### config.mk
export PLATFORM = ihp-sg13g2
export DESIGN_NAME = bp_fe_bp_update_queue
export DESIGN_NICKNAME = d
export VERILOG_FILES = /design/src/rtl/bp_fe_bp_update_queue.sv
export SDC_FILE = /design/constraint.sdc
export NUM_CORES = 1
export LEC_CHECK = 0
export BUFFER_PORTS_ARGS = -buffer_cell sg13g2_buf_2
export CAP_MARGIN = 20
export CORE_MARGIN = 20
export CORE_UTILIZATION = 60
export CTS_BUF_LIST = sg13g2_buf_8
export DETAILED_ROUTE_END_ITERATION = 8
export GPL_TIMING_DRIVEN = 1
export HOLD_SLACK_MARGIN = 0.15
export PLACE_DENSITY_LB_ADDON = 0.1
export SYNTH_ARGS = -nofsm -noshare
export SYNTH_HDL_FRONTEND = slang
export SYNTH_SLANG_ARGS = --single-unit
### constraint.sdc
create_clock -name clk_i -period 3.24 [get_ports clk_i]
set_clock_uncertainty 0.05 [all_clocks]
set_input_delay 0.162 -clock clk_i [delete_from_list [all_inputs] [get_ports clk_i]]
set_output_delay 0.162 -clock clk_i [all_outputs]
set_load 0.1 [all_outputs]
### src/rtl/bp_fe_bp_update_queue.sv
// Holds issued branch predictions in FIFO order and, as each branch resolves,
// emits a one-cycle predictor update telling whether the prediction was right.
module bp_fe_bp_update_queue #(
    parameter int bht_idx_width_p = 9,
    parameter int depth_p         = 8,
    localparam int ptr_width_lp   = $clog2(depth_p),
    localparam int cnt_width_lp   = $clog2(depth_p) + 1
) (
    input  logic                       clk_i,
    input  logic                       reset_i,
    input  logic                       pred_v_i,
    input  logic [bht_idx_width_p-1:0] pred_idx_i,
    input  logic                       pred_taken_i,
    output logic                       pred_ready_o,
    input  logic                       res_v_i,
    input  logic                       res_taken_i,
    input  logic                       flush_i,
    output logic                       w_v_o,
    output logic [bht_idx_width_p-1:0] idx_w_o,
    output logic                       correct_o,
    output logic [cnt_width_lp-1:0]    count_o,
    output logic                       underflow_o
);

    typedef struct packed {
        logic [bht_idx_width_p-1:0] idx;
        logic                       taken;
    } entry_s;

    entry_s [depth_p-1:0]      mem;
    logic [ptr_width_lp-1:0]   rptr, wptr;
    logic [cnt_width_lp-1:0]   count;
    logic                      enq, deq;
    entry_s                    head;

    assign pred_ready_o = (count != cnt_width_lp'(depth_p));
    assign enq          = pred_v_i & pred_ready_o & ~flush_i;
    assign deq          = res_v_i & (count != '0);
    assign head         = mem[rptr];
    assign count_o      = count;

    // Payloads are don't-care once the pointers are cleared, so no reset here.
    always_ff @(posedge clk_i) begin
        if (enq && !reset_i)
            mem[wptr] <= '{idx: pred_idx_i, taken: pred_taken_i};
    end

    always_ff @(posedge clk_i) begin
        if (reset_i) begin
            rptr        <= '0;
            wptr        <= '0;
            count       <= '0;
            w_v_o       <= 1'b0;
            idx_w_o     <= '0;
            correct_o   <= 1'b0;
            underflow_o <= 1'b0;
        end else begin
            w_v_o <= deq;
            if (deq) begin
                idx_w_o   <= head.idx;
                correct_o <= (head.taken == res_taken_i);
            end
            if (res_v_i && count == '0)
                underflow_o <= 1'b1;
            if (enq)
                wptr <= wptr + 1'b1;
            // Flush never coincides with an enqueue, so wptr is already final.
            if (flush_i) begin
                rptr  <= wptr;
                count <= '0;
            end else begin
                if (deq)
                    rptr <= rptr + 1'b1;
                count <= count + cnt_width_lp'(enq) - cnt_width_lp'(deq);
            end
        end
    end

endmodule

-- Yosys cells after proc, flatten, opt, wreduce, memory -nomap -nowiden
Index checks and enable logic that the tools add are counted.
- register bits: 102
- input bits: 16
- output and inout port bits: 17
- logic and storage cells: 51
- add/sub/neg operators: 4
- magnitude comparators: 3
- equal/unequal tests: 2
- multiplexer cells: 7
- bitwise operators: 4
- reductions and logical operators: 8
- operator list (cell ; number):
    bitwise mux 80 bit ; 1
    binary-select mux 10 bit (select 3 bit) ; 1
    demux 10 bit (select 3 bit) ; 1
    2-to-1 mux 10 bit ; 2
    less-than comparator 3 x 4 -> 1 bit (second input constant) ; 2
    adder 3 x 1 -> 3 bit (second input constant) ; 2
    2-to-1 mux 3 bit ; 2
    adder 4 x 1 -> 4 bit ; 1
    zero test 4 bit ; 1
    inequality test 4 bit (second input constant) ; 1
    nonzero test 4 bit ; 1
    subtractor 4 x 1 -> 4 bit ; 1
    bitwise AND 1 bit ; 3
    greater-or-equal comparator 3 x 1 -> 1 bit (second input constant) ; 1
    logical AND 1 bit ; 3
    nonzero test 2 bit ; 1
    OR reduction 2 bit ; 1
    equality test 1 bit ; 1
    zero test 1 bit ; 1
    inverter 1 bit ; 1

-- Longest topological paths before layout
Gate-level depths: netlist of the first run.
- word-level depth: 5
- gate-level depth with buffers: 7
- mapped depth without buffers: 4

-- Least setup slack after synthesis of the first run
No wires, ideal clock.
- path kind: register to register
- start point: register count[2], in the netlist count_o[2]
- end point: register mem[20] in the netlist's numbering
- library setup time: 0.122 ns
- arrival time: 1.380 ns
- data required time: 3.068 ns
- path slack: 1.688 ns
- cell stages (with the launch flop): 8
- buffers on the path: 3
- period minus slack after synthesis: 1.552 ns
- cell sequence: dfrbpq_1 > buf_4 > nor3_2 > a21o_1 > buf_4 > nor4_2 > buf_4 > mux2_1
- cells in the longest elaborated chain, start to end: 4
- ends and longest elaborated chain (element ; line ; text):
    start: declaration ; 32 ; logic [cnt_width_lp-1:0] count;
    start signal: assignment ; 74 ; count <= count + cnt_width_lp'(enq) - cnt_width_lp'(deq);
    inequality test 4 bit ; 36 ; assign pred_ready_o = (count != cnt_width_lp'(depth_p));
    bitwise AND 1 bit (2 in a row) ; 37 ; assign enq = pred_v_i & pred_ready_o & ~flush_i;
    logical AND 1 bit ; 44 ; if (enq && !reset_i)
    end signal: indexed assignment ; 45 ; mem[wptr] <= '{idx: pred_idx_i, taken: pred_taken_i};
    end: declaration ; 30 ; entry_s [depth_p-1:0] mem;
Every way passes these cells.
A chain may end at the register's enable or synchronous reset.

-- Worst setup path in the final report of the first run
- start point: input port flush_i
- end point: register mem[64] in the netlist's numbering
- cells in the longest elaborated chain, start to end: 3
- ends and longest elaborated chain (element ; line ; text):
    start: declaration ; 17 ; input logic flush_i,
    inverter 1 bit ; 37 ;
    bitwise AND 1 bit ; 37 ;
    logical AND 1 bit ; 44 ;
Every way passes these cells.

==> results of run 1 <==
## path summary, 6_finish.rpt
check	startpoint	end	slack (ns)	cells after the start
max reg2reg	count_o[2]$_SDFF_PP0_	mem[64]$_DFFE_PP_	1.51	6
min	reset_i	correct_o$_SDFFE_PP0P_	0.19	4
min reg2reg	underflow_o$_SDFFE_PP0P_	underflow_o$_SDFFE_PP0P_	0.25	2
max	flush_i	mem[64]$_DFFE_PP_	1.37	8
## area by class of cell
| cell class | count | area share [%] |
|---|---|---|
| tie cells | 102 | 7.264 |
| clock buffers | 17 | 3.934 |
| repair buffers | 68 | 6.569 |
| flip-flops and latches | 102 | 49.03 |
| inverters | 7 | 0.3739 |
| multi-input cells | 206 | 32.29 |
| clock inverters | 10 | 0.5341 |
## power groups by stage
stage | logic [W] | clock network (W) | registers (W)
2_1_floorplan | 0.000170 | 0 | 0.00189
3_3_place_gp | 0.000226 | 0 | 0.00188
3_5_place_dp | 0.000228 | 0 | 0.00189
4_1_cts | 0.000239 | 0.000711 | 0.00187
5_1_grt | 0.000260 | 0.000755 | 0.00188
6_report | 0.000241 | 0.000697 | 0.00187
## flip-flops by register name (all words and copies together), names as in the netlist
register,flops
idx_w_o,9
count_o,4
rptr,3
mem,80
correct_o,1
wptr,3
underflow_o,1
w_v_o,1
## cells by family (layout without fill, tap and decap cells)
kind of cell / Yosys count / count (layout) / synth area share (%)
multiplexers: 103 / 103 / 25.93
flip-flops: 102 / 102 / 57.13
AND/OR/NAND/NOR: 49 / 49 / 5.601
AO/OA/AOI/OAI: 48 / 48 / 5.102
buffers and inverters: 45 / 102 / 5.165
XOR/XNOR: 6 / 6 / 0.9956
other: 1 / 102 / 0.08297
## worst max-delay path: stages
cell	delay, ns
dlygate4sd3_1	0.36
buf_2	0.10
nand2b_1	0.13
a21o_1	0.15
buf_1	0.15
nor3_1	0.32
buf_1	0.33
mux2_1	0.23
## per-layer routing
layer	track usage, %	share of wire (%)	up-vias
Metal5	0	0.037	-
Metal3	11.82	44	51
Metal1	-	-	1574
Metal4	0	1.3	2
Metal2	19.06	55	1324
## stage by stage
| stage | util, % | power [W] | std cells |
|---|---|---|---|
| CTS | 72.19 | 0.002820 | 512 |
| detailed placement | 67.46 | 0.002115 | 472 |
| global route | 72.19 | 0.002890 | 512 |
| global placement | 67.46 | 0.002111 | 472 |
| finish | 72.19 | 0.002806 | 512 |
| floorplan | - | 0.002064 | 455 |
## repair_timing
item	CTS	global route
hold buffers	13	0
hold endpoints to repair	75	0
setup endpoints to repair	0	0
## synth_stat cells (all sizes together)
master,n,share of area (%)
buf,38,4.7
nor3,7,0.81
a22oi,1,0.12
xnor2,5,0.83
a21oi,20,2.1
nand3b,1,0.15
dfrbpq,102,57
xor2,1,0.17
or3,1,0.15
and4,2,0.33
nor2,10,0.87
nand2b,14,1.5
nand3,1,0.10
and2,3,0.31
o21ai,26,2.7
nand4,4,0.50
nand2,2,0.17
or2,1,0.10
mux2,83,17
nor4,2,0.50
tiehi,1,0.083
or4,1,0.17
a21o,1,0.15
inv,7,0.44
mux4,20,8.7
==> results.json, run 1 <==
{
  "outcome": "complete, but fails checks",
  "violations": "max-fanout violations",
  "p_per_area_mw_per_mm2": 275.4,
  "fanout_violations": 1,
  "timing_worst_setup_path_type": "primary input to register",
  "vias": 2951,
  "pre_cts_slack_ns": 1.479,
  "slew_viol_final": 0,
  "antenna_found_initial": 0,
  "fin_area_sq_mm": 0.01019,
  "synth.distinct_cells": 31,
  "seqCellArea_sq_mm": 0.004997,
  "nWellTaps": 0,
  "synth_area_sq_mm": 0.008747,
  "gr-total-overflow": 0,
  "p_leak_nw": 306.3,
  "post_cts_resize_count": 0,
  "rows": 31,
  "die_area_sq_mm": 0.02584,
  "cts.path.max_buffers": 2,
  "nets": 520,
  "die_w_um": 160.7,
  "intPower_w": 0.002349,
  "die_y_um": 160.7,
  "routedWlPerCell_um": 26.73,
  "power.share.clock_pct": 24.8,
  "root_buffer": "buf_8",
  "synth-seq-cells": 102,
  "fin_crit_sh_pct": 57.84,
  "start_util_pct": 61.96,
  "worst_slew_pin_slew_ns": 0.4915,
  "firstDrtPassIters": 4,
  "p_comb_share_pct": 8.6,
  "worstSetupStartpointType": "primary input",
  "cts_setup_buffers": 0,
  "core_area_sq_mm": 0.01412,
  "worstPathArrival_ns": 1.94,
  "switching_share_pct": 16.31,
  "wl_metal2_um": 7470,
  "mostFrequentLayoutCells": "dfrbpq_1 (102), tiehi (102), mux2_1 (83)",
  "end_kind": "register",
  "crit_required_ns": 3.30,
  "relSlewSlack_pct": 80.40,
  "max-vdd-ir-drop_v": 0.006088,
  "maxCapViolCount": 0,
  "setup_viol": 0,
  "finalWeightedCongestion": 0.4772,
  "grt_use_total_pct": 7.506,
  "clkSlewWorstSetupHoldPaths_ns": 0.03,
  "syn_avg_cell_area_sq_um": 24.71,
  "placed_cell_area_sq_mm": 0.009524,
  "layout-drive-gt1-share_pct": 10.55,
  "diodes": 0,
  "ys_seq_area_share_pct": 57.13,
  "io_buffers": 32,
  "crit_fanout": 8,
  "switchingPower_w": 0.0004577,
  "grt_pass1_wl_um": 21790,
  "cts_sinks": 102,
  "hold_viol": 0,
  "hp-class": "primary input to register",
  "io_pins": 33,
  "cts_buffers": 17,
  "fmax_mhz": 533.6,
  "via_per_inst": 5.764,
  "setup_tns_ns": 0,
  "htreeDepth": 4,
  "cts_tree": "done",
  "n_fill_cell": 598,
  "rsz0062_at_grt": "false",
  "drc": 0,
  "synthToLayoutAreaGrowth_pct": 16.51,
  "insertion_delay_ns": 0.23,
  "whs_ns": 0.1932,
  "first_global_vias": 3200,
  "drt_iter0_drc": 185,
  "grt_max_degree": 17,
  "multi_input_area_sq_mm": 0.003291,
  "p_seq_share_pct": 66.6,
  "wl_metal4_um": 183,
  "final_antenna_net_count": 0,
  "synth_warnings": 1,
  "wl_um": 13690,
  "layout_setup_ws_ns": 1.366,
  "dr_wl_metal3_um": 6025,
  "period_needed_ns": 1.874,
  "dp_hpwl_um": 10090,
  "synth_cells": 354
}
Note: power is estimated with default switching activity, not from simulation.
==> run 2: changes to the inputs <==
==> constraint.sdc (replaced) <==
create_clock -name clk_i -period 1.95 [get_ports clk_i]
set_clock_uncertainty 0.05 [all_clocks]
set_input_delay 0.0975 -clock clk_i [delete_from_list [all_inputs] [get_ports clk_i]]
set_output_delay 0.0975 -clock clk_i [all_outputs]
set_load 0.1 [all_outputs]
==> results.json, run 2 (synthesized netlist as in run 1, its figures left out) <==
{
  "end_kind": "register",
  "grt_pass1_wl_um": 22330,
  "first_global_vias": 3251,
  "die_area_sq_mm": 0.02584,
  "timing_worst_setup_path_type": "primary input to register",
  "critPathSlowestCell": "nand4_1",
  "p_leak_nw": 306.7,
  "crit_chain": "dlygate4sd3_1 > buf_2 > nand2b_1 > a21oi_2 > nand4_1 > buf_1 > mux2_1",
  "fin_util_pct": 72.61,
  "start_util_pct": 61.96,
  "synthToLayoutAreaGrowth_pct": 17.20,
  "rsz0062_at_grt": "false",
  "setup_viol": 0,
  "max_stage_delay_ns": 0.60,
  "placed_cell_area_sq_mm": 0.009567,
  "setup_tns_ns": 0,
  "finalWeightedCongestion": 0.4785,
  "io_buffers": 32,
  "p_comb_share_pct": 8.6,
  "core_area_sq_mm": 0.01412,
  "nets": 524,
  "relSlewSlack_pct": 73.28,
  "drt_iter0_drc": 162,
  "hold_viol": 0,
  "insertion_delay_ns": 0.23,
  "drc": 0,
  "clkSlewWorstSetupHoldPaths_ns": 0.03,
  "worst_slew_pin_slew_ns": 0.6700,
  "diodes": 0,
  "fin_area_sq_mm": 0.01025,
  "grt_util_metal3_pct": 11.72,
  "cts_sinks": 102,
  "cp.buffers_inverters": 3,
  "violations": "max-fanout violations",
  "dp_hpwl_um": 10250,
  "antenna_found_initial": 0,
  "worstSetupStartpointType": "primary input",
  "maxCapViolCount": 0,
  "busiest_layer": "Metal2",
  "hold_start": "pred_v_i",
  "crit_required_ns": 2.01,
  "grt_use_metal4_pct": 0,
  "layout-drive-gt1-share_pct": 11.24,
  "vias": 2989,
  "nWellTaps": 0,
  "power.share.clock_pct": 24.8,
  "gr-total-overflow": 0,
  "cts_tree": "done",
  "max-vdd-ir-drop_v": 0.01434,
  "switching_share_pct": 16.31,
  "grt_use_total_pct": 7.701,
  "p_per_area_mw_per_mm2": 455.2,
  "grt_max_degree": 17,
  "fin_crit_sh_pct": 92.27,
  "worstReg2RegStart": "count_o[2]$_SDFF_PP0_",
  "switchingPower_w": 0.0007613,
  "mostFrequentLayoutCells": "dfrbpq_1 (102), tiehi (102), mux2_1 (83)",
  "cts.path.max_buffers": 2,
  "fmax_mhz": 555.8,
  "p_seq_share_pct": 66.6,
  "worstPathArrival_ns": 1.86,
  "htreeDepth": 4,
  "rrSetupSlack_ns": 0.25,
  "outcome": "complete, but fails checks",
  "root_buffer": "buf_8",
  "slew_viol_final": 0,
  "worst_r2r_path_depth": 5,
  "whs_ns": 0.1753,
  "rows": 31,
  "period_needed_ns": 1.799,
  "regMostFlops": "mem",
  "reg2reg_to": "mem[9]$_DFFE_PP_",
  "hp-class": "primary input to register",
  "io_pins": 33,
  "firstDrtPassIters": 4,
  "crit_fanout": 7,
  "min_to": "wptr[0]$_SDFFE_PP0P_",
  "die_y_um": 160.7,
  "grt.metal2_usage_pct": 20.09,
  "intPower_w": 0.003905,
  "die_w_um": 160.7,
  "largest_reg_flops": 80,
  "final_antenna_net_count": 0,
  "cts_buffers": 17,
  "wl_um": 13940,
  "cp_top_family": "simple AND/OR/NAND/NOR gates",
  "via_per_inst": 5.793,
  "routedWlPerCell_um": 27.02,
  "fanout_violations": 1,
  "hold_depth": 5
}
==> run 2: changes by cell type in the layout (fill, tap and decap cells not counted), sizes merged <==
| cell | previous run | this run |
|---|---|---|
| dlygate4sd3 | 13 | 14 |
| buf | 72 | 75 |
==> run 2: timing repair <==
item	4_1_cts	5_1_grt
hold buffers	14	0
setup buffers	0	0
hold endpoints to repair	92	0
resized for setup	0	0
==> run 2: area by class of cell <==
class	instances	area, sq um
Inverter	7	38.10
Clock buffer	17	401.0
Sequential cell	102	4997
Tie cell	102	740.3
Multi-Input combinational cell	206	3291
Fill cell	587	3866
Clock inverter	10	54.43
Timing Repair Buffer	72	729.4
==> run 2: power groups by stage <==
stage,Combinational (W),Sequential (W),Clock (W)
finish,0.000400,0.00311,0.00116
global route,0.000433,0.00312,0.00126
CTS,0.000397,0.00311,0.00118
detailed placement,0.000377,0.00314,0
global placement,0.000372,0.00313,0
floorplan,0.000282,0.00315,0
==> run 2: layer usage <==
metal / routed length, um / up-vias
Metal2: 7694 / 1370
Metal5: 0 / -
Metal4: 184 / 0
Metal3: 6063 / 30
Metal1: - / 1589
==> run 2: stage by stage <==
| step | worst slack (ns) | cells | total power (W) |
|---|---|---|---|
| finish | 0.1508 | 516 | 0.004666 |
| global route | 0.04404 | 516 | 0.004807 |
| CTS | 0.1547 | 516 | 0.004687 |
| detailed placement | 0.2603 | 475 | 0.003516 |
| global placement | 0.3120 | 475 | 0.003506 |
| floorplan | 0.3981 | 455 | 0.003429 |
==> run 2: worst min-delay path, cell delays in order <==
cell and delay (ns):
buf_2 0.06, nand2b_1 0.07, a21oi_2 0.08, xnor2_1 0.08, nor2_1 0.04
==> run 2: worst max path at each step <==
stage | from | to | slack [ns] | cells past startpoint
detailed placement | count_o[2]$_SDFF_PP0_ | mem[1]$_DFFE_PP_ | 0.26 | 5
finish | flush_i | mem[9]$_DFFE_PP_ | 0.15 | 7
CTS | flush_i | mem[3]$_DFFE_PP_ | 0.15 | 7
global route | flush_i | mem[3]$_DFFE_PP_ | 0.04 | 7
global placement | count_o[2]$_SDFF_PP0_ | mem[1]$_DFFE_PP_ | 0.31 | 5
floorplan | count_o[2]$_SDFF_PP0_ | mem[20]$_DFFE_PP_ | 0.40 | 7
==> run 3: changes to the inputs <==
--- a/config.mk
+++ b/config.mk
@@ -8,12 +8,13 @@
 export BUFFER_PORTS_ARGS = -buffer_cell sg13g2_buf_2
 export CAP_MARGIN = 20
 export CORE_MARGIN = 20
-export CORE_UTILIZATION = 60
+export CORE_UTILIZATION = 55
 export CTS_BUF_LIST = sg13g2_buf_8
 export DETAILED_ROUTE_END_ITERATION = 8
 export GPL_TIMING_DRIVEN = 1
 export HOLD_SLACK_MARGIN = 0.15
 export PLACE_DENSITY_LB_ADDON = 0.1
+export SLEW_MARGIN = 10
 export SYNTH_ARGS = -nofsm -noshare
 export SYNTH_HDL_FRONTEND = slang
 export SYNTH_SLANG_ARGS = --single-unit
==> constraint.sdc (replaced) <==
create_clock -name clk_i -period 1.49 [get_ports clk_i]
set_clock_uncertainty 0.05 [all_clocks]
set_input_delay 0.0745 -clock clk_i [delete_from_list [all_inputs] [get_ports clk_i]]
set_output_delay 0.0745 -clock clk_i [all_outputs]
set_load 0.1 [all_outputs]
==> results.json, run 3 (synthesized netlist as in run 1, its figures left out) <==
{
  "start_util_pct": 57.50,
  "largest_reg_flops": 80,
  "layout_setup_ws_ns": 0.07828,
  "rrSetupSlack_ns": 0.19,
  "io_buffers": 32,
  "htreeDepth": 4,
  "timing_worst_setup_path_type": "primary input to register",
  "wl_um": 13920,
  "relSlewSlack_pct": 85.48,
  "gr-total-overflow": 0,
  "clkSlewWorstSetupHoldPaths_ns": 0.03,
  "cts.path.max_buffers": 2,
  "fmax_mhz": 708.4,
  "crit_required_ns": 1.55,
  "worstPathArrival_ns": 1.48,
  "crit_fanout": 6,
  "mostFrequentLayoutCells": "tiehi (102), dfrbpq_1 (100), mux2_1 (83)",
  "slew_viol_final": 0,
  "violations": "max-fanout violations",
  "setup_viol": 0,
  "worst_slew_pin_slew_ns": 0.3641,
  "p_leak_nw": 364.1,
  "grt_pass1_wl_um": 21710,
  "vias": 2978,
  "layout-drive-gt1-share_pct": 13.17,
  "rsz0062_at_grt": "false",
  "io_pins": 33,
  "core_area_sq_mm": 0.01521,
  "period_needed_ns": 1.412,
  "first_global_vias": 3221,
  "drc": 0,
  "dp_hpwl_um": 10260,
  "cts_sinks": 102,
  "antenna_found_initial": 0,
  "firstDrtPassIters": 4,
  "die_area_sq_mm": 0.02759,
  "die_y_um": 166.1,
  "final_common_cell": "tiehi",
  "die_w_um": 166.1,
  "pre_cts_slack_ns": 0.1887,
  "worstSetupStartpointType": "primary input",
  "end_kind": "register",
  "hold_viol": 0,
  "routedWlPerCell_um": 26.56,
  "cts_buffers": 17,
  "grt_max_degree": 17,
  "outcome": "complete, but fails checks",
  "root_buffer": "buf_8",
  "fanout_violations": 1,
  "cts_tree": "done",
  "final_antenna_net_count": 0,
  "drt_iter0_drc": 123,
  "max-vdd-ir-drop_v": 0.01085,
  "nWellTaps": 0,
  "via_per_inst": 5.683,
  "rows": 32,
  "p_per_area_mw_per_mm2": 587.6,
  "grt_use_total_pct": 6.978,
  "nets": 532,
  "diodes": 0,
  "cts_setup_buffers": 0,
  "insertion_delay_ns": 0.23,
  "finalWeightedCongestion": 0.5222,
  "fin_crit_sh_pct": 94.75,
  "synthToLayoutAreaGrowth_pct": 18.98,
  "regMostFlops": "mem",
  "setup_tns_ns": 0,
  "hp-class": "primary input to register",
  "maxCapViolCount": 0
}
[run 3: cell types whose count changed in the layout (fill, tap and decap cells not counted)]
cell and delta:
buf_8 +5, dfrbpq_1 -2, buf_1 -1, buf_4 +1, dfrbpq_2 +2, buf_2 +3
[run 3: routing by layer]
| layer | track usage, % | vias to the layer above | routed length, um |
|---|---|---|---|
| Metal5 | 0 | - | 0 |
| Metal4 | 0 | 0 | 155 |
| Metal3 | 11.92 | 33 | 6611 |
| Metal2 | 16.48 | 1349 | 7152 |
| Metal1 | - | 1596 | - |
[run 3: stage by stage]
stage	hold slack, ns	power, W	std cells	util (%)	cell area (sq um)
2_1_floorplan	0.1673	0.004488	455	-	9484
3_3_place_gp	0.1932	0.004598	483	63.91	9722
5_1_grt	0.2074	0.006290	524	68.42	10410
6_report	0.1900	0.006115	524	68.42	10410
4_1_cts	0.1695	0.006137	524	68.40	10410
3_5_place_dp	0.1933	0.004608	483	63.91	9722
[run 3: cell type report]
| type | count | area (sq um) |
|---|---|---|
| tie | 102 | 740.3 |
| inverter | 7 | 38.10 |
| timing repair buffer | 80 | 881.8 |
| clock buffer | 17 | 401.0 |
| sequential | 102 | 5000 |
| clock inverter | 10 | 54.43 |
| multi-input combinational | 206 | 3291 |
| fill | 690 | 4805 |
[run 3: worst max-delay path, cell delays in order]
cell and delay, ns:
dlygate4sd3_1 0.36, buf_2 0.10, nand2b_1 0.13, a21o_1 0.20
nor3_1 0.15, buf_1 0.25, mux2_1 0.21
[run 3: power breakdown]
part           internal [W]  switching [W]
combinational      0.000288       0.000243
clock              0.000852       0.000670
sequential          0.00398      0.0000830
total               0.00512       0.000995
[run 3: path summary, 6_finish.rpt]
path,end,from,cells past startpoint
min,count_o[3]$_SDFF_PP0_,pred_v_i,5
min reg2reg,underflow_o$_SDFFE_PP0P_,underflow_o$_SDFFE_PP0P_,2
max reg2reg,mem[61]$_DFFE_PP_,count_o[0]$_SDFF_PP0_,5
max,mem[61]$_DFFE_PP_,flush_i,7
[run 3: what timing repair did]
item	CTS	global route
hold buffers	14	0
gates resized for setup	0	1
setup endpoints to repair	0	7
endpoints found under the hold margin	93	0
